$ cat src/rtl/div_pkg.sv
// Shared types and defaults for the multicycle restoring divider.
package div_pkg;

  typedef enum logic [1:0] {
    IDLE = 2'd0,
    CALC = 2'd1,
    FIX  = 2'd2,
    DONE = 2'd3
  } state_t;

  localparam int DEF_WIDTH = 32;

endpackage

$ cat src/rtl/div_step.sv
// One restoring-division step: shift {rem, quo} left, trial-subtract divisor, select.
module div_step #(
  parameter int WIDTH = 32
) (
  input  logic [WIDTH-1:0] rem_i,
  input  logic [WIDTH-1:0] quo_i,
  input  logic [WIDTH-1:0] dvs_i,
  output logic [WIDTH-1:0] rem_o,
  output logic [WIDTH-1:0] quo_o
);

  logic [WIDTH:0] shl;
  logic [WIDTH:0] diff;
  logic           borrow;

  // rem_i < dvs_i always holds, so shl < 2*dvs_i: a successful difference is below
  // 2^WIDTH and a failed one wraps to at least 2^WIDTH, making the top bit the borrow.
  always_comb begin
    shl    = {rem_i, quo_i[WIDTH-1]};
    diff   = shl - {1'b0, dvs_i};
    borrow = diff[WIDTH];
    rem_o  = borrow ? shl[WIDTH-1:0] : diff[WIDTH-1:0];
    quo_o  = {quo_i[WIDTH-2:0], ~borrow};
  end

endmodule

$ cat src/rtl/multicycle_divider.sv
// Signed/unsigned multicycle divider: one quotient bit per cycle, then sign fix-up.
module multicycle_divider
  import div_pkg::*;
#(
  parameter int WIDTH = DEF_WIDTH,
  parameter int CNT_W = $clog2(WIDTH + 1)
) (
  input  logic             CLK,
  input  logic             RST,
  input  logic             start,
  input  logic             is_signed,
  input  logic [WIDTH-1:0] dividend,
  input  logic [WIDTH-1:0] divisor,
  output logic             busy,
  output logic             valid,
  output logic [WIDTH-1:0] quotient,
  output logic [WIDTH-1:0] remainder,
  output logic             div_by_zero
);

  state_t           state_q, state_d;
  logic [CNT_W-1:0] cnt_q, cnt_d;
  logic [WIDTH-1:0] rem_q, rem_d;
  logic [WIDTH-1:0] quo_q, quo_d;
  logic [WIDTH-1:0] dvs_q, dvs_d;
  logic             sgn_n_q, sgn_n_d;
  logic             sgn_d_q, sgn_d_d;
  logic             dz_q, dz_d;
  logic             busy_q, busy_d;
  logic             valid_q, valid_d;
  logic [WIDTH-1:0] quot_out_q, quot_out_d;
  logic [WIDTH-1:0] rem_out_q, rem_out_d;
  logic             dz_out_q, dz_out_d;

  logic [WIDTH-1:0] step_rem, step_quo;

  div_step #(.WIDTH(WIDTH)) u_step (
    .rem_i (rem_q),
    .quo_i (quo_q),
    .dvs_i (dvs_q),
    .rem_o (step_rem),
    .quo_o (step_quo)
  );

  always_comb begin
    state_d    = state_q;
    cnt_d      = cnt_q;
    rem_d      = rem_q;
    quo_d      = quo_q;
    dvs_d      = dvs_q;
    sgn_n_d    = sgn_n_q;
    sgn_d_d    = sgn_d_q;
    dz_d       = dz_q;
    quot_out_d = quot_out_q;
    rem_out_d  = rem_out_q;
    dz_out_d   = dz_out_q;
    busy_d     = (state_q == CALC) || (state_q == FIX);
    valid_d    = (state_q == DONE);

    case (state_q)
      IDLE: begin
        if (start) begin
          sgn_n_d = is_signed & dividend[WIDTH-1];
          sgn_d_d = is_signed & divisor[WIDTH-1];
          quo_d   = sgn_n_d ? -dividend : dividend;
          dvs_d   = sgn_d_d ? -divisor : divisor;
          rem_d   = '0;
          cnt_d   = '0;
          dz_d    = 1'b0;
          state_d = CALC;
          // Zero divisor: preload the defined result and skip the iteration.
          if (divisor == '0) begin
            dz_d    = 1'b1;
            quo_d   = '1;
            rem_d   = dividend;
            state_d = DONE;
          end
        end
      end
      CALC: begin
        rem_d = step_rem;
        quo_d = step_quo;
        cnt_d = cnt_q + CNT_W'(1);
        if (cnt_q == CNT_W'(WIDTH - 1)) state_d = FIX;
      end
      FIX: begin
        if (sgn_n_q ^ sgn_d_q) quo_d = -quo_q;
        if (sgn_n_q)           rem_d = -rem_q;
        state_d = DONE;
      end
      DONE: begin
        quot_out_d = quo_q;
        rem_out_d  = rem_q;
        dz_out_d   = dz_q;
        state_d    = IDLE;
      end
      default: state_d = IDLE;
    endcase
  end

  always_ff @(posedge CLK or negedge RST) begin
    if (!RST) begin
      state_q    <= IDLE;
      cnt_q      <= '0;
      rem_q      <= '0;
      quo_q      <= '0;
      dvs_q      <= '0;
      sgn_n_q    <= 1'b0;
      sgn_d_q    <= 1'b0;
      dz_q       <= 1'b0;
      busy_q     <= 1'b0;
      valid_q    <= 1'b0;
      quot_out_q <= '0;
      rem_out_q  <= '0;
      dz_out_q   <= 1'b0;
    end else begin
      state_q    <= state_d;
      cnt_q      <= cnt_d;
      rem_q      <= rem_d;
      quo_q      <= quo_d;
      dvs_q      <= dvs_d;
      sgn_n_q    <= sgn_n_d;
      sgn_d_q    <= sgn_d_d;
      dz_q       <= dz_d;
      busy_q     <= busy_d;
      valid_q    <= valid_d;
      quot_out_q <= quot_out_d;
      rem_out_q  <= rem_out_d;
      dz_out_q   <= dz_out_d;
    end
  end

  assign busy        = busy_q;
  assign valid       = valid_q;
  assign quotient    = quot_out_q;
  assign remainder   = rem_out_q;
  assign div_by_zero = dz_out_q;

endmodule

$ cat config.mk
export PLATFORM = ihp-sg13g2
export DESIGN_NAME = multicycle_divider
export DESIGN_NICKNAME = d
export VERILOG_FILES = /design/src/rtl/div_pkg.sv /design/src/rtl/div_step.sv /design/src/rtl/multicycle_divider.sv
export SDC_FILE = /design/constraint.sdc
export NUM_CORES = 1
export LEC_CHECK = 0
export BUFFER_PORTS_ARGS = -buffer_cell sg13g2_buf_2
export CORE_UTILIZATION = 65
export CTS_CLUSTER_SIZE = 6
export DETAILED_ROUTE_END_ITERATION = 12
export PLACE_DENSITY = 0.88
export SETUP_SLACK_MARGIN = 0.1
export SLEW_MARGIN = 25
export SYNTH_ARGS = -nofsm -noshare
export SYNTH_HDL_FRONTEND = slang
export SYNTH_SLANG_ARGS = --single-unit
$ cat constraint.sdc
create_clock -name CLK -period 3.5 [get_ports CLK]
set_input_delay 0.7 -clock CLK [delete_from_list [all_inputs] [get_ports CLK]]
set_output_delay 0.7 -clock CLK [all_outputs]
set_load 0.01 [all_outputs]
$ cat ihp-sg13g2_excerpts/config.mk
# Some lines of ihp-sg13g2/config.mk
# A value set with ?= is a default, which the design's own settings replace.
export DONT_USE_CELLS += \
sg13g2_lgcp_1 \
sg13g2_sighold \
sg13g2_slgcp_1 \
sg13g2_dfrbp_2
export IO_PLACER_V ?= Metal2
export IO_PLACER_H ?= Metal3
export CORE_MARGIN ?= 17.5
export PLACE_DENSITY ?= 0.65
export MIN_ROUTING_LAYER    ?= Metal2
export MAX_ROUTING_LAYER    ?= Metal5
$ cat ihp-sg13g2_excerpts/tech.lef
# Some lines of ihp-sg13g2/lef/sg13g2_tech.lef
LAYER Metal1
  TYPE ROUTING ;
  DIRECTION HORIZONTAL ;
  PITCH 0.42 ;
  WIDTH 0.16 ;
END Metal1
LAYER Metal2
  TYPE ROUTING ;
  DIRECTION VERTICAL ;
  PITCH 0.48 ;
  WIDTH 0.20 ;
END Metal2
LAYER Metal3
  TYPE ROUTING ;
  DIRECTION HORIZONTAL ;
  PITCH 0.42 ;
  WIDTH 0.20 ;
END Metal3
LAYER Metal4
  TYPE ROUTING ;
  DIRECTION VERTICAL ;
  PITCH 0.48 ;
  WIDTH 0.20 ;
END Metal4
LAYER Metal5
  TYPE ROUTING ;
  DIRECTION HORIZONTAL ;
  PITCH 0.42 ;
  WIDTH 0.20 ;
END Metal5
# Some lines of ihp-sg13g2/lef/sg13g2_stdcell.lef
SITE CoreSite
  CLASS CORE ;
  SIZE 0.48 BY 3.78 ;
END CoreSite
$ cat ihp-sg13g2_excerpts/setRC.tcl
# Some lines of ihp-sg13g2/setRC.tcl
# kohm/um and pF/um, for estimates until the routed wires are extracted.
set_layer_rc -layer Metal2 -resistance 2.53519E-03 -capacitance 1.69121E-04
set_layer_rc -layer Metal3 -resistance 1.54329E-03 -capacitance 1.82832E-04
set_layer_rc -layer Metal4 -resistance 6.31424E-04 -capacitance 1.66454E-04
set_layer_rc -layer Metal5 -resistance 6.84051E-04 -capacitance 8.57431E-05
set_wire_rc -signal -resistance 2.07259E-03 -capacitance 1.73072E-04
set_wire_rc -clock -resistance 2.48603E-03 -capacitance 1.44812E-04
$ cat ihp-sg13g2_excerpts/cells.lib
/* An excerpt, not the whole library; the values are those that the flow read. It holds, for a
   selection of cell families, the type with the most total area after synthesis of the first run.
   It also covers part of the worst setup path after synthesis of the first run. Delay tables are
   given for some arcs of that path, cut to the rows and columns near its slews and loads. Of an
   arc's conditions, only those that set its delay on the path are kept. Other cells, attributes and
   tables are omitted. */
/* ihp-sg13g2/lib/sg13g2_stdcell_typ_1p20V_25C.lib */
library (sg13g2_stdcell_typ_1p20V_25C) {
  delay_model : table_lookup;
  capacitive_load_unit (1,pf);
  leakage_power_unit : "1pW";
  time_unit : "1ns";
  voltage_unit : "1V";
  nom_temperature : 25;
  nom_voltage : 1.2;
  operating_conditions (sg13g2_stdcell_typ_1p20V_25C) {
    process : 1;
    temperature : 25;
    voltage : 1.2;
  }
  lu_table_template (TIMING_DELAY_7x7ds1) {
    variable_1 : input_net_transition;
    variable_2 : total_output_net_capacitance;
  }
  cell (sg13g2_a21oi_1) {
    area : 9.072;
    cell_leakage_power : 114.477;
    pin (Y) {
      direction : "output";
      function : "!((A1*A2)+B1)";
      max_capacitance : 0.3;
    }
    pin (A1) {
      direction : "input";
      capacitance : 0.00301392;
      rise_capacitance : 0.00298592;
      fall_capacitance : 0.00304192;
    }
    pin (A2) {
      direction : "input";
      capacitance : 0.00304949;
      rise_capacitance : 0.00309582;
      fall_capacitance : 0.00300316;
    }
    pin (B1) {
      direction : "input";
      capacitance : 0.00287829;
      rise_capacitance : 0.0029488;
      fall_capacitance : 0.00280779;
    }
  }
  cell (sg13g2_a22oi_1) {
    area : 10.8486;
    pin (Y) {
      direction : "output";
      function : "!((A1*A2)+(B1*B2))";
      max_capacitance : 0.3;
      timing () {
        related_pin : "A2";
        timing_sense : negative_unate;
        timing_type : combinational;
        when : "(A1 * B1)";
        cell_fall (TIMING_DELAY_7x7ds1) {
          index_1 ("0.0186, 0.0966");
          index_2 ("0.001, 0.0234");
          values ( \
            "0.0483823, 0.143352", \
            "0.0785711, 0.180684" \
          );
        }
      }
    }
    pin (A1) {
      direction : "input";
      capacitance : 0.00310361;
      rise_capacitance : 0.00308057;
      fall_capacitance : 0.00312665;
    }
    pin (A2) {
      direction : "input";
      capacitance : 0.00309569;
      rise_capacitance : 0.00314706;
      fall_capacitance : 0.00304433;
    }
    pin (B1) {
      direction : "input";
      capacitance : 0.00303787;
      rise_capacitance : 0.00317505;
      fall_capacitance : 0.0029007;
    }
    pin (B2) {
      direction : "input";
      capacitance : 0.00301539;
      rise_capacitance : 0.00307879;
      fall_capacitance : 0.002952;
    }
  }
  cell (sg13g2_and2_1) {
    area : 9.072;
    pin (X) {
      direction : "output";
      function : "(A*B)";
      max_capacitance : 0.3;
      timing () {
        related_pin : "B";
        timing_sense : positive_unate;
        timing_type : combinational;
        cell_rise (TIMING_DELAY_7x7ds1) {
          index_1 ("0.174, 0.3294");
          index_2 ("0.001, 0.0234");
          values ( \
            "0.12286, 0.19369", \
            "0.153264, 0.226618" \
          );
        }
      }
    }
    pin (A) {
      direction : "input";
      capacitance : 0.00254256;
      rise_capacitance : 0.00254437;
      fall_capacitance : 0.00254074;
    }
    pin (B) {
      direction : "input";
      capacitance : 0.00253612;
      rise_capacitance : 0.0025895;
      fall_capacitance : 0.00248274;
    }
  }
  cell (sg13g2_buf_8) {
    area : 23.5872;
    pin (X) {
      direction : "output";
      function : "A";
      max_capacitance : 2.4;
      timing () {
        related_pin : "A";
        timing_sense : positive_unate;
        timing_type : combinational;
        cell_rise (TIMING_DELAY_7x7ds1) {
          index_1 ("0.0186, 0.0966");
          index_2 ("0.001, 0.1872");
          values ( \
            "0.0558704, 0.128711", \
            "0.0936785, 0.167695" \
          );
        }
      }
    }
    pin (A) {
      direction : "input";
      capacitance : 0.00856578;
      rise_capacitance : 0.00870885;
      fall_capacitance : 0.00842272;
    }
  }
  cell (sg13g2_dfrbpq_1) {
    area : 48.9888;
    cell_leakage_power : 510.516;
    pin (Q) {
      direction : "output";
      function : "IQ";
      max_capacitance : 0.3;
    }
    pin (CLK) {
      direction : "input";
      capacitance : 0.00276968;
      rise_capacitance : 0.00296935;
      fall_capacitance : 0.00253673;
    }
    pin (D) {
      direction : "input";
      capacitance : 0.00141962;
      rise_capacitance : 0.00140953;
      fall_capacitance : 0.00142972;
    }
    pin (RESET_B) {
      direction : "input";
      capacitance : 0.00508666;
      rise_capacitance : 0.00509659;
      fall_capacitance : 0.00507838;
    }
    ff (IQ,IQN) {
      clear : "RESET_B'";
      clocked_on : "CLK";
      next_state : "D";
    }
  }
  cell (sg13g2_mux2_1) {
    area : 18.144;
    pin (X) {
      direction : "output";
      function : "(!S*A0)+(S*A1)";
      max_capacitance : 0.3;
      timing () {
        related_pin : "A0";
        timing_sense : positive_unate;
        timing_type : combinational;
        cell_rise (TIMING_DELAY_7x7ds1) {
          index_1 ("0.0186, 0.0966");
          index_2 ("0.001, 0.0234, 0.039");
          values ( \
            "0.0777625, 0.147273, 0.190965", \
            "0.112718, 0.182556, 0.226343" \
          );
        }
      }
    }
    pin (A0) {
      direction : "input";
      capacitance : 0.00278055;
      rise_capacitance : 0.00282301;
      fall_capacitance : 0.00273808;
    }
    pin (A1) {
      direction : "input";
      capacitance : 0.00288461;
      rise_capacitance : 0.0029269;
      fall_capacitance : 0.00284232;
    }
    pin (S) {
      direction : "input";
      capacitance : 0.00505031;
      rise_capacitance : 0.00509659;
      fall_capacitance : 0.00500403;
    }
  }
  cell (sg13g2_nand2_1) {
    area : 7.2576;
    cell_leakage_power : 81.2456;
    pin (Y) {
      direction : "output";
      function : "!(A*B)";
      max_capacitance : 0.3;
    }
    pin (A) {
      direction : "input";
      capacitance : 0.00288593;
      rise_capacitance : 0.00292764;
      fall_capacitance : 0.00284422;
    }
    pin (B) {
      direction : "input";
      capacitance : 0.00297812;
      rise_capacitance : 0.00309603;
      fall_capacitance : 0.0028602;
    }
  }
  cell (sg13g2_nand3b_1) {
    area : 12.7008;
    pin (Y) {
      direction : "output";
      function : "!(!A_N*B*C)";
      max_capacitance : 0.3;
      timing () {
        related_pin : "B";
        timing_sense : negative_unate;
        timing_type : combinational;
        cell_fall (TIMING_DELAY_7x7ds1) {
          index_1 ("0.0186, 0.0966");
          index_2 ("0.001, 0.0234, 0.039");
          values ( \
            "0.0562315, 0.19242, 0.285745", \
            "0.0810279, 0.225939, 0.319727" \
          );
        }
      }
    }
    pin (A_N) {
      direction : "input";
      capacitance : 0.00222256;
      rise_capacitance : 0.00225252;
      fall_capacitance : 0.00219259;
    }
    pin (B) {
      direction : "input";
      capacitance : 0.00297309;
      rise_capacitance : 0.00307879;
      fall_capacitance : 0.00286738;
    }
    pin (C) {
      direction : "input";
      capacitance : 0.00298984;
      rise_capacitance : 0.00311115;
      fall_capacitance : 0.00286853;
    }
  }
  cell (sg13g2_nor3_2) {
    area : 16.3296;
    pin (Y) {
      direction : "output";
      function : "!(A+B+C)";
      max_capacitance : 0.6;
      timing () {
        related_pin : "B";
        timing_sense : negative_unate;
        timing_type : combinational;
        cell_rise (TIMING_DELAY_7x7ds1) {
          index_1 ("0.0186, 0.0966");
          index_2 ("0.001, 0.0468");
          values ( \
            "0.0646975, 0.269395", \
            "0.0892436, 0.298488" \
          );
        }
      }
    }
    pin (A) {
      direction : "input";
      capacitance : 0.00575969;
      rise_capacitance : 0.00569391;
      fall_capacitance : 0.00582547;
    }
    pin (B) {
      direction : "input";
      capacitance : 0.0057518;
      rise_capacitance : 0.00575015;
      fall_capacitance : 0.00575344;
    }
    pin (C) {
      direction : "input";
      capacitance : 0.00557185;
      rise_capacitance : 0.00574315;
      fall_capacitance : 0.00540054;
    }
  }
  cell (sg13g2_o21ai_1) {
    area : 9.072;
    cell_leakage_power : 126.64;
    pin (Y) {
      direction : "output";
      function : "!((A1+A2)*B1)";
      max_capacitance : 0.3;
    }
    pin (A1) {
      direction : "input";
      capacitance : 0.00337155;
      rise_capacitance : 0.00346418;
      fall_capacitance : 0.00327892;
    }
    pin (A2) {
      direction : "input";
      capacitance : 0.0033406;
      rise_capacitance : 0.00352754;
      fall_capacitance : 0.00315366;
    }
    pin (B1) {
      direction : "input";
      capacitance : 0.00320963;
      rise_capacitance : 0.00329962;
      fall_capacitance : 0.00311964;
    }
  }
  cell (sg13g2_xnor2_1) {
    area : 14.5152;
    cell_leakage_power : 194.767;
    pin (Y) {
      direction : "output";
      function : "!(A^B)";
      max_capacitance : 0.3;
    }
    pin (A) {
      direction : "input";
      capacitance : 0.00562179;
      rise_capacitance : 0.00565498;
      fall_capacitance : 0.0055886;
    }
    pin (B) {
      direction : "input";
      capacitance : 0.00508831;
      rise_capacitance : 0.00510961;
      fall_capacitance : 0.00506701;
    }
  }
}
# The excerpt's cells in the synthesized netlist of the first run
[synth_cells_by_type]
columns = ["cell", "n", "total_area_um2"]
rows = [
  ["dfrbpq_1", 174, 8524.1],
  ["o21ai_1", 224, 2032.1],
  ["xnor2_1", 101, 1466.0],
  ["nand2_1", 161, 1168.5],
  ["a21oi_1", 101, 916.3],
  ["mux2_1", 42, 762.0],
  ["a22oi_1", 60, 650.9],
  ["and2_1", 24, 217.7],
  ["nand3b_1", 10, 127.0],
  ["buf_8", 5, 117.9],
  ["nor3_2", 3, 49.0],
  ["types not in the excerpt (25)", 693, 6355.8],
  ["all cells", 1598, 22387.4],
]

# Worst setup path after synthesis of the first run, arc by arc
# OpenSTA, ideal clock, no wires.
[synth_path_start]
path_kind = "input to register"
input_arrival_ns = 0.7000
[synth_path_arcs]
columns = ["cell", "arc", "edges", "in_slew_ns", "fanout", "output_load_pF", "cell_delay_ns", "out_arrival_ns"]
rows = [
  ["nor4_2", "A->Y", "fall->rise", 0.0000, 3, 0.0081, 0.1480, 0.8480],
  ["and4_2", "D->X", "rise->rise", 0.1293, 3, 0.0092, 0.2237, 1.0716],
  ["nand3b_1", "B->Y", "rise->fall", 0.0544, 1, 0.0036, 0.0836, 1.1552],
  ["buf_4", "A->X", "fall->fall", 0.0604, 5, 0.0176, 0.0941, 1.2493],
  ["nor4_2", "B->Y", "fall->rise", 0.0298, 2, 0.0087, 0.1563, 1.4056],
  ["nand2b_2", "B->Y", "rise->fall", 0.1395, 5, 0.0179, 0.1048, 1.5104],
  ["nor3_2", "B->Y", "fall->rise", 0.0834, 9, 0.0279, 0.2076, 1.7180],
  ["and2_1", "B->X", "rise->rise", 0.2107, 1, 0.0087, 0.1546, 1.8727],
  ["buf_8", "A->X", "rise->rise", 0.0525, 5, 0.0222, 0.0806, 1.9533],
  ["a22oi_1", "A2->Y", "rise->fall", 0.0261, 3, 0.0086, 0.0838, 2.0371],
  ["nand3b_1", "C->Y", "fall->rise", 0.0826, 2, 0.0051, 0.0704, 2.1075],
  ["mux2_1", "A0->X", "rise->rise", 0.0534, 1, 0.0025, 0.0981, 2.2056],
  ["and4_1", "B->X", "rise->rise", 0.0313, 1, 0.0014, 0.1339, 2.3395],
]
[synth_capture]
arrival_ns = 2.3395
required_ns = 3.3801
setup_slack_ns = 1.0406

==> flow_metrics.env, run 1 <==
export IMPL_routed_wl_mm=50.6
export IMPL_routabilityCongestion=0.522
export IMPL_die_w_um=221
export IMPL_hold_viol=0
export IMPL_htree_levels=5
export IMPL_fin_skew_ps=6.91
export IMPL_slew_headroom=0.819
export IMPL_finalSetupTns_ps=0
export IMPL_fp_row_count=48
export IMPL_yosys_area_top_type="dfrbpq_1"
export IMPL_cts_buffers=49
export IMPL_vias=12600
export IMPL_syn_instance_count=1598
export IMPL_vias_per_cell=7.01
export IMPL_dp_hpwl_mm=39.6
export IMPL_worstPathArrival_ps=3170
export IMPL_ys_flop_type="dfrbpq_1"
export IMPL_slowest_delay_ps=360
export IMPL_synth_nets=1666
export IMPL_die_area_mm2=0.0487
export IMPL_peakVddDrop_mv=6.22
export IMPL_outcome="finished with violations"
export IMPL_start_util=0.666
export IMPL_wl_metal4_mm=4.94
export IMPL_grt_antenna_before_repair=0
export IMPL_critPathKind="flip-flop to flip-flop"
export IMPL_drv_fanout=1
export IMPL_wl_metal3_mm=20.8
export IMPL_cp_buffers_inverters=3
export IMPL_top_layer_used="Metal5"
export IMPL_avgSynthCellArea_um2=14.0
export IMPL_ys_seq_area_frac=0.381
export IMPL_fmax_mhz=344
export IMPL_crit_chain="inv_4 -> a221oi_1 -> a221oi_1 -> nand3b_1 -> a221oi_1 -> o21ai_1 -> o21ai_1 -> nand3_1 -> buf_1 -> buf_1 -> o21ai_1 -> nand3_1 -> a21o_1"
export IMPL_ys_types=36
export IMPL_syn_area_mm2=0.0224
export IMPL_critical_path_startpoint_type="flip-flop"
export IMPL_worst_hold_path_type="flip-flop to flip-flop"
export IMPL_placed_area_mm2=0.0234
export IMPL_worst_setup_path_end_kind="flip-flop"
export IMPL_final_max_slew_viol_count=0
export IMPL_crit_path_top_delay_cell="a221oi_1"
export IMPL_final_cell_area_mm2=0.0250
export IMPL_cp_required_ps=3760
export IMPL_dr_pass1_iters=5
export IMPL_cts_tree="done"
export IMPL_cts_buffer_depth=3
export IMPL_io_buffer_count=134
export IMPL_final_common_cell="o21ai_1"
export IMPL_die_h_um=221
export IMPL_drc=0
export IMPL_synth_area_top_cells="dfrbpq_1, o21ai_1, xnor2_1"
export IMPL_post_drt_wl_per_cell_um=28.1
export IMPL_synth_top_area_frac=0.381
export IMPL_crit_family="compound AO/OA/AOI/OAI gates"
export IMPL_grt_use_total=0.137
export IMPL_finalSetupViolCount=0
export IMPL_drt_iter0_markers=1111
export IMPL_p_leak_uw=0.709
export IMPL_drtAntennaViolNets=0
export IMPL_nets=1854
export IMPL_timing_final_ws_setup_ps=592
export IMPL_synth_seq_cells=174
export IMPL_rsz0062_at_grt="false"
export IMPL_layout_drive_gt1_share=0.112
export IMPL_cts_setup_buffers=0
export IMPL_ios=135
export IMPL_synth_warnings=1
export IMPL_clock_latency_ps=380
export IMPL_grt_pass1_wl_mm=79.0
export IMPL_core_mm2=0.0336
export IMPL_cts_resized_gates=0
export IMPL_most_common_layout_cells="o21ai_1, dfrbpq_1, nand2_1"
export IMPL_gr_total_overflow=0
export IMPL_clock_sinks=174
export IMPL_violations="fanout limit"
export IMPL_worstMarginPinSlew_ps=453
export IMPL_min_period_ps=2910
export IMPL_p_per_area_mw_per_mm2=429
export IMPL_pre_cts_ws_ps=516
export IMPL_fin_crit_sh=0.831
export IMPL_drv_cap=0
export IMPL_tap_cells=0
export IMPL_clk_pin_slew_worst_paths_ps=30
export IMPL_grt_pass1_vias=11700
export IMPL_cts_hold_buffers=0
export IMPL_area_growth_pct=11.6
export IMPL_wirelength_metal2_mm=24.7
export IMPL_cts_root_buf="buf_8"
export IMPL_grt_max_degree=17
export IMPL_worstPathMaxFanout=8
export IMPL_n_antenna_cell=0
## worst paths after layout
path	startpoint	to	slack, ps	cells past startpoint
hold reg to reg	quotient[7]$_DFFE_PN0P_	quotient[7]$_DFFE_PN0P_	280	2
setup reg to reg	rem_q[1]$_DFFE_PN0P_	rem_q[6]$_DFFE_PN0P_	590	13
min in group asynchronous	RST	rem_q[23]$_DFFE_PN0P_	740	2
hold / removal	quotient[7]$_DFFE_PN0P_	quotient[7]$_DFFE_PN0P_	280	2
max in group asynchronous	RST	rem_q[10]$_DFFE_PN0P_	1950	5
setup / recovery	rem_q[1]$_DFFE_PN0P_	rem_q[6]$_DFFE_PN0P_	590	13
## synthesized netlist by cell type, types with 2 or more instances
cell type / instances
and3_1: 6
a21o_1: 25
nor2b_1: 33
buf_8: 5
inv_1: 86
buf_4: 14
nor2_2: 2
nor2b_2: 4
a221oi_1: 31
nand3_1: 38
buf_2: 18
nor3_2: 3
o21ai_1: 224
or2_1: 8
nor4_1: 21
a22oi_1: 60
xor2_1: 28
nand4_1: 17
and4_1: 3
a21oi_1: 101
xnor2_1: 101
or4_1: 11
nand2b_1: 51
nand3b_1: 10
nand2_1: 161
nor2_1: 119
mux2_1: 42
nor4_2: 6
nor3_1: 47
buf_1: 112
or3_1: 10
and2_1: 24
dfrbpq_1: 174
## final cells by class
type,count,area (um^2)
fillers,1511,8630
clock inverters,14,76.2
flip-flops and latches,174,8520
clock buffers,49,1500
inverters,87,479
multi-input cells,1188,12100
repair buffers,286,2320
## registers in the layout, indices dropped and copies added, names as in the netlist
register	cells
busy	1
cnt_q	6
div_by_zero	1
dvs_q	32
dz_q	1
quo_q	32
quotient	32
rem_q	32
remainder	32
sgn_d_q	1
sgn_n_q	1
state_q	2
valid	1
## power breakdown
part           total [uW]  internal, uW  switching, uW
clock network        2030          1370            665
registers            4620          4020            597
logic                4060          1730           2330
## per-layer routing
layer | track usage | up-vias
Metal2 | 0.357 | 5748
Metal3 | 0.198 | 812
Metal5 | 0 | -
Metal4 | 0.0106 | 25
Metal1 | - | 6012
## kinds of logic after synthesis
family	count (synthesis)	synth area share
xor+xnor	129	0.0836
simple gates	576	0.227
flops	174	0.381
mux	42	0.0340
compound gates	441	0.195
buf+inv	236	0.0793
## metrics by stage
step,instances,hold WS (ps),utilization,power (uW)
6_report,1798,279,0.743,10700
5_1_grt,1798,292,0.743,11300
4_1_cts,1798,282,0.743,10600
3_5_place_dp,1735,275,0.696,8570
3_3_place_gp,1735,271,0.696,8380
2_1_floorplan,1598,270,-,7520
## tightest hold or removal path: stages, from the launching register on
cell and delay [ps]:
dfrbpq_1 170, nand2_1 30, o21ai_1 40
Note: power is estimated with default switching activity, not from simulation.
==> run 2, diff against run 1 <==
--- a/config.mk
+++ b/config.mk
@@ -6,10 +6,10 @@
 export NUM_CORES = 1
 export LEC_CHECK = 0
 export BUFFER_PORTS_ARGS = -buffer_cell sg13g2_buf_2
-export CORE_UTILIZATION = 65
+export CORE_UTILIZATION = 61
 export CTS_CLUSTER_SIZE = 6
 export DETAILED_ROUTE_END_ITERATION = 12
-export PLACE_DENSITY = 0.88
+export PLACE_DENSITY = 0.83
 export SETUP_SLACK_MARGIN = 0.1
 export SLEW_MARGIN = 25
 export SYNTH_ARGS = -nofsm -noshare
==> constraint.sdc (replaced) <==
create_clock -name CLK -period 2.8 [get_ports CLK]
set_input_delay 0.56 -clock CLK [delete_from_list [all_inputs] [get_ports CLK]]
set_output_delay 0.56 -clock CLK [all_outputs]
set_load 0.01 [all_outputs]
==> run 2 against run 1 <==
The flow still finishes with violations (fanout limit); register-to-register slack got worse by 310 ps; setup slack worse by 310 ps; non-clock buffer count up 13; clock power is 25% higher; sequential power rose by 25%; count of clock-buffer cells in the layout is the same; sequential share of layout area down 0.14 points; power rose by 25%; die area is 5.5% higher; via count shrank 2.3%; cell count rose by 0.72%; critical endpoint is now rem_q[2]$_DFFE_PN0P_; largest cell class unchanged; highest routed layer unchanged.
==> flow_metrics.env, run 2 (synthesized netlist as in run 1, its figures left out) <==
export IMPL_grt_max_degree=17
export IMPL_whs_endpoint="quotient[8]$_DFFE_PN0P_"
export IMPL_post_place_cells=1746
export IMPL_vias=12300
export IMPL_clock_sinks=174
export IMPL_ios=135
export IMPL_nFillCells=1766
export IMPL_die_area_mm2=0.0513
export IMPL_final_common_cell="o21ai_1"
export IMPL_worstPathArrival_ps=2760
export IMPL_r2r_start="rem_q[4]$_DFFE_PN0P_"
export IMPL_dr_pass1_iters=5
export IMPL_cts_hold_buffers=0
export IMPL_grt_pass1_wl_mm=77.6
export IMPL_io_buffer_count=134
export IMPL_worst_setup_path_end_kind="flip-flop"
export IMPL_dp_hpwl_mm=39.4
export IMPL_fmax_mhz=398
export IMPL_grt_use_total=0.127
export IMPL_worstPathMaxFanout=8
export IMPL_rr_endpoint="rem_q[2]$_DFFE_PN0P_"
export IMPL_grt_pass1_vias=11500
export IMPL_gr_total_overflow=0
export IMPL_n_antenna_cell=0
export IMPL_drv_fanout=1
export IMPL_multi_input_area_mm2=0.0121
export IMPL_slew_headroom=0.833
export IMPL_grt_antenna_before_repair=0
export IMPL_min_from="quotient[8]$_DFFE_PN0P_"
export IMPL_switchingPower_uw=4440
export IMPL_area_growth_pct=12.1
export IMPL_htree_levels=5
export IMPL_p_int_uw=8930
export IMPL_p_seq_frac=0.431
export IMPL_vias_per_cell=6.79
export IMPL_layout_drive_gt1_share=0.114
export IMPL_placed_area_mm2=0.0235
export IMPL_routabilityCongestion=0.521
export IMPL_min_period_ps=2510
export IMPL_cts_root_buf="buf_8"
export IMPL_fp_row_count=50
export IMPL_fin_util=0.695
export IMPL_drt_iter0_markers=1092
export IMPL_worst_hold_path_type="flip-flop to flip-flop"
export IMPL_hold_ws_ps=280
export IMPL_p_comb_frac=0.379
export IMPL_hold_depth=2
export IMPL_clk_pin_slew_worst_paths_ps=30
export IMPL_cts_tree="done"
export IMPL_drc=0
export IMPL_critical_path_startpoint_type="flip-flop"
export IMPL_drtAntennaViolNets=0
export IMPL_final_cells=1811
export IMPL_power_frac_clock=0.190
export IMPL_fin_skew_ps=8.67
export IMPL_rrSetupSlack_ps=290
export IMPL_worstMarginPinSlew_ps=419
export IMPL_outcome="finished with violations"
export IMPL_cp_required_ps=3050
export IMPL_post_drt_wl_per_cell_um=27.6
export IMPL_start_util=0.620
export IMPL_drv_cap=0
export IMPL_r2r_cells=14
export IMPL_cts_buffers=49
export IMPL_die_w_um=227
export IMPL_finalSetupViolCount=0
export IMPL_finalSetupTns_ps=0
export IMPL_final_max_slew_viol_count=0
export IMPL_peakVddDrop_mv=10.7
export IMPL_critPathKind="flip-flop to flip-flop"
export IMPL_p_leak_uw=0.843
export IMPL_rsz0062_at_grt="false"
export IMPL_fin_crit_sh=0.898
export IMPL_most_common_layout_cells="o21ai_1, dfrbpq_1, nand2_1"
export IMPL_power_switching_share=0.332
export IMPL_nets=1867
export IMPL_clock_latency_ps=380
export IMPL_p_per_area_mw_per_mm2=533
export IMPL_final_seq_area_mm2=0.00852
export IMPL_die_h_um=227
export IMPL_routed_wl_mm=50.1
export IMPL_core_mm2=0.0361
export IMPL_cts_resized_gates=0
export IMPL_tap_cells=0
export IMPL_violations="fanout limit"
export IMPL_hold_viol=0
export IMPL_final_cell_area_mm2=0.0251
export IMPL_cts_buffer_depth=3
-- run 2: cell count changes in the layout (fill, tap and decap cells not counted) --
cell,before,now
buf_1,152,159
buf_2,134,140
-- run 2: final cells by class --
class / count / area share
multi-input combinational: 1188 / 0.482
sequential: 174 / 0.340
timing repair buffer: 299 / 0.0966
clock buffer: 49 / 0.0599
inverter: 87 / 0.0191
clock inverter: 14 / 0.00304
-- run 2: critical path, stage by stage (launching register included) --
cell and delay [ps]:
dfrbpq_1 260, nor2b_1 120, or4_1 220, a221oi_1 270, nand3b_1 180, a221oi_1 100
buf_2 120, o21ai_1 220, o21ai_1 170, nand3_1 90, buf_1 190, buf_1 190
nor2_1 80, xnor2_1 110, o21ai_1 80
-- run 2: stage by stage --
stage / total power (uW) / worst slack [ps]
floorplan: 9400 / 481
global placement: 10500 / 243
detailed placement: 10700 / 181
CTS: 13300 / 353
global route: 14100 / 114
finish: 13400 / 286
-- run 2: power groups by stage --
stage	clock network, uW	logic, uW	registers (uW)
finish	2540	5060	5760
floorplan	0	3950	5450
CTS	2550	4990	5760
detailed placement	0	4950	5770
global route	2670	5570	5880
global placement	0	4780	5740
-- run 2: timing repair --
item / 4_1_cts / 5_1_grt
setup endpoints to repair: 0 / 1
hold endpoints to repair: 0 / 0
setup buffers: 0 / 2
-- run 2: worst max-delay path by stage --
stage | start | endpoint | slack (ps)
after floorplan | divisor[0] | rem_q[27]$_DFFE_PN0P_ | 480
after global placement | dividend[1] | quo_q[31]$_DFFE_PN0P_ | 240
after detailed placement | divisor[0] | quo_q[24]$_DFFE_PN0P_ | 180
after CTS | rem_q[4]$_DFFE_PN0P_ | rem_q[2]$_DFFE_PN0P_ | 350
after global routing | rem_q[4]$_DFFE_PN0P_ | rem_q[2]$_DFFE_PN0P_ | 110
final | rem_q[4]$_DFFE_PN0P_ | rem_q[2]$_DFFE_PN0P_ | 290
-- run 2: routing by layer --
layer	wire [um]	global-route usage	share of wire	up-vias
Metal4	3850	0.00931	0.077	9
Metal3	20600	0.186	0.41	642
Metal2	25500	0.327	0.51	5611
Metal1	-	-	-	6043
Metal5	87	0	0.0017	-
==> run 3, diff against run 2 <==
--- a/config.mk
+++ b/config.mk
@@ -9,7 +9,8 @@
 export CORE_UTILIZATION = 61
 export CTS_CLUSTER_SIZE = 6
 export DETAILED_ROUTE_END_ITERATION = 12
-export PLACE_DENSITY = 0.83
+export HOLD_SLACK_MARGIN = 0.15
+export PLACE_DENSITY = 0.91
 export SETUP_SLACK_MARGIN = 0.1
 export SLEW_MARGIN = 25
 export SYNTH_ARGS = -nofsm -noshare
==> run 3 against run 2 <==
The flow still finishes with violations (fanout limit); register-to-register slack improved by 50 ps; cell count decreased by 0.39%; cell area decreased by 0.15%; non-clock buffer count decreased by 7; count of clock-buffer cells in the layout unchanged; sequential share of layout area increased by 0.052 points; global-route usage increased by 0.57 points; sequential power about the same; setup slack improved by 50 ps; fmax increased by 2.0%; power increased by 0.56%; worst hold slack got worse by 2.3 ps; largest cell class unchanged.
==> flow_metrics.env, run 3 (synthesized netlist as in run 1, its figures left out) <==
export IMPL_outcome="finished with violations"
export IMPL_violations="fanout limit"
export IMPL_worstMarginPinSlew_ps=401
export IMPL_ios=135
export IMPL_cts_hold_buffers=0
export IMPL_cts_root_buf="buf_8"
export IMPL_wl_metal3_mm=21.3
export IMPL_slowest_delay_ps=270
export IMPL_hold_depth=2
export IMPL_drtAntennaViolNets=0
export IMPL_final_common_cell="o21ai_1"
export IMPL_pre_cts_ws_ps=211
export IMPL_clock_sinks=174
export IMPL_drv_fanout=1
export IMPL_nets=1860
export IMPL_grt_antenna_before_repair=0
export IMPL_cts_buffer_depth=3
export IMPL_r2r_cells=13
export IMPL_routed_wl_mm=52.0
export IMPL_crit_chain="nor2b_1 -> nor4_1 -> nor4_1 -> nand3b_1 -> a221oi_1 -> o21ai_1 -> o21ai_1 -> nand3_1 -> buf_1 -> buf_1 -> a21oi_1 -> xnor2_1 -> o21ai_1"
export IMPL_critical_path_startpoint_type="flip-flop"
export IMPL_nFillCells=1689
export IMPL_grt_max_degree=17
export IMPL_p_leak_uw=0.863
export IMPL_timing_final_ws_setup_ps=336
export IMPL_clk_pin_slew_worst_paths_ps=30
export IMPL_cts_buffers=49
export IMPL_wl_metal4_mm=4.88
export IMPL_top_layer_used="Metal5"
export IMPL_die_h_um=227
export IMPL_start_util=0.620
export IMPL_worstPathArrival_ps=2710
export IMPL_worst_hold_path_type="flip-flop to flip-flop"
export IMPL_clock_latency_ps=390
export IMPL_dp_hpwl_mm=40.2
export IMPL_core_mm2=0.0361
export IMPL_multi_input_area_mm2=0.0121
export IMPL_finalSetupTns_ps=0
export IMPL_cp_common_cell="o21ai_1"
export IMPL_dr_pass1_iters=5
export IMPL_grt_pass1_wl_mm=80.8
export IMPL_die_w_um=227
export IMPL_slew_headroom=0.840
export IMPL_min_period_ps=2460
export IMPL_grt_use_total=0.132
export IMPL_most_common_layout_cells="o21ai_1, dfrbpq_1, nand2_1"
export IMPL_post_drt_wl_per_cell_um=28.8
export IMPL_n_antenna_cell=0
export IMPL_htree_levels=5
export IMPL_grt_pass1_vias=11800
export IMPL_crit_path_top_delay_cell="dfrbpq_1"
export IMPL_fmax_mhz=406
export IMPL_cp_required_ps=3050
export IMPL_layout_drive_gt1_share=0.114
export IMPL_finalSetupViolCount=0
export IMPL_die_area_mm2=0.0513
export IMPL_area_growth_pct=11.9
export IMPL_critPathKind="flip-flop to flip-flop"
export IMPL_rsz0062_at_grt="false"
export IMPL_fin_crit_sh=0.880
export IMPL_fin_util=0.694
export IMPL_fin_skew_ps=26.0
export IMPL_vias=12700
export IMPL_drv_cap=0
export IMPL_final_max_slew_viol_count=0
export IMPL_tap_cells=0
export IMPL_drt_iter0_markers=1255
export IMPL_worst_setup_path_end_kind="flip-flop"
export IMPL_hold_viol=0
export IMPL_fp_row_count=50
export IMPL_cts_resized_gates=0
export IMPL_drc=0
export IMPL_cts_tree="done"
export IMPL_gr_total_overflow=0
export IMPL_vias_per_cell=7.02
export IMPL_final_seq_area_mm2=0.00852
export IMPL_io_buffer_count=134
export IMPL_peakVddDrop_mv=15.7
export IMPL_routabilityCongestion=0.510
export IMPL_worstPathMaxFanout=8
export IMPL_p_per_area_mw_per_mm2=537
export IMPL_wirelength_metal2_mm=25.7
[run 3: changes by cell type in the layout (fill, tap and decap cells not counted)]
cell / before / now
buf_8: 33 / 34
buf_1: 159 / 153
buf_2: 140 / 138
[run 3: stage by stage]
stage          hold slack, ps  instances  instance area [um^2]  power [uW]
5_1_grt                   299       1804                 25100       14200
3_5_place_dp              276       1740                 23500       10800
3_3_place_gp              273       1740                 23500       10500
6_report                  278       1804                 25100       13400
2_1_floorplan             270       1598                 22400        9400
4_1_cts                   284       1803                 25100       13400
[run 3: report_power, final]
part | internal, uW | total, uW | switching, uW
clock | 1710 | 2550 | 835
combinational | 2180 | 5130 | 2950
sequential | 5030 | 5770 | 740
total | 8920 | 13400 | 4530
[run 3: timing repair]
item | 4_1_cts | 5_1_grt
setup buffers | 0 | 1
endpoints found under the hold margin | 0 | 0
setup endpoints to repair | 0 | 20
[run 3: area by class of cell]
| type | instances | area share |
|---|---|---|
| multi-input combinational | 1188 | 0.482 |
| sequential | 174 | 0.340 |
| timing repair buffer | 292 | 0.0952 |
| clock buffer | 49 | 0.0600 |
| inverter | 87 | 0.0191 |
| clock inverter | 14 | 0.00304 |
[run 3: worst paths after layout]
check | slack, ps | start | end
max | 340 | rem_q[4]$_DFFE_PN0P_ | rem_q[21]$_DFFE_PN0P_
min reg2reg | 280 | quotient[3]$_DFFE_PN0P_ | quotient[3]$_DFFE_PN0P_
min in group asynchronous | 570 | RST | remainder[25]$_DFFE_PN0P_
min | 280 | quotient[3]$_DFFE_PN0P_ | quotient[3]$_DFFE_PN0P_
max reg2reg | 340 | rem_q[4]$_DFFE_PN0P_ | rem_q[21]$_DFFE_PN0P_
max in group asynchronous | 1490 | RST | remainder[1]$_DFFE_PN0P_
[run 3: critical path: cells and delay by family (launching register included)]
family                    cells  cell delay (ps)
and+or+nand+nor               5              800
xor gates and xnor gates      1              110
buffers and inverters         2              360
DFF                           1              270
AOI/OAI and AO/OA             5              810
[run 3: metal layers]
layer	vias to the layer above	GRT usage
Metal1	6024	-
Metal2	5803	0.348
Metal3	816	0.190
Metal4	18	0.00931
Metal5	-	0
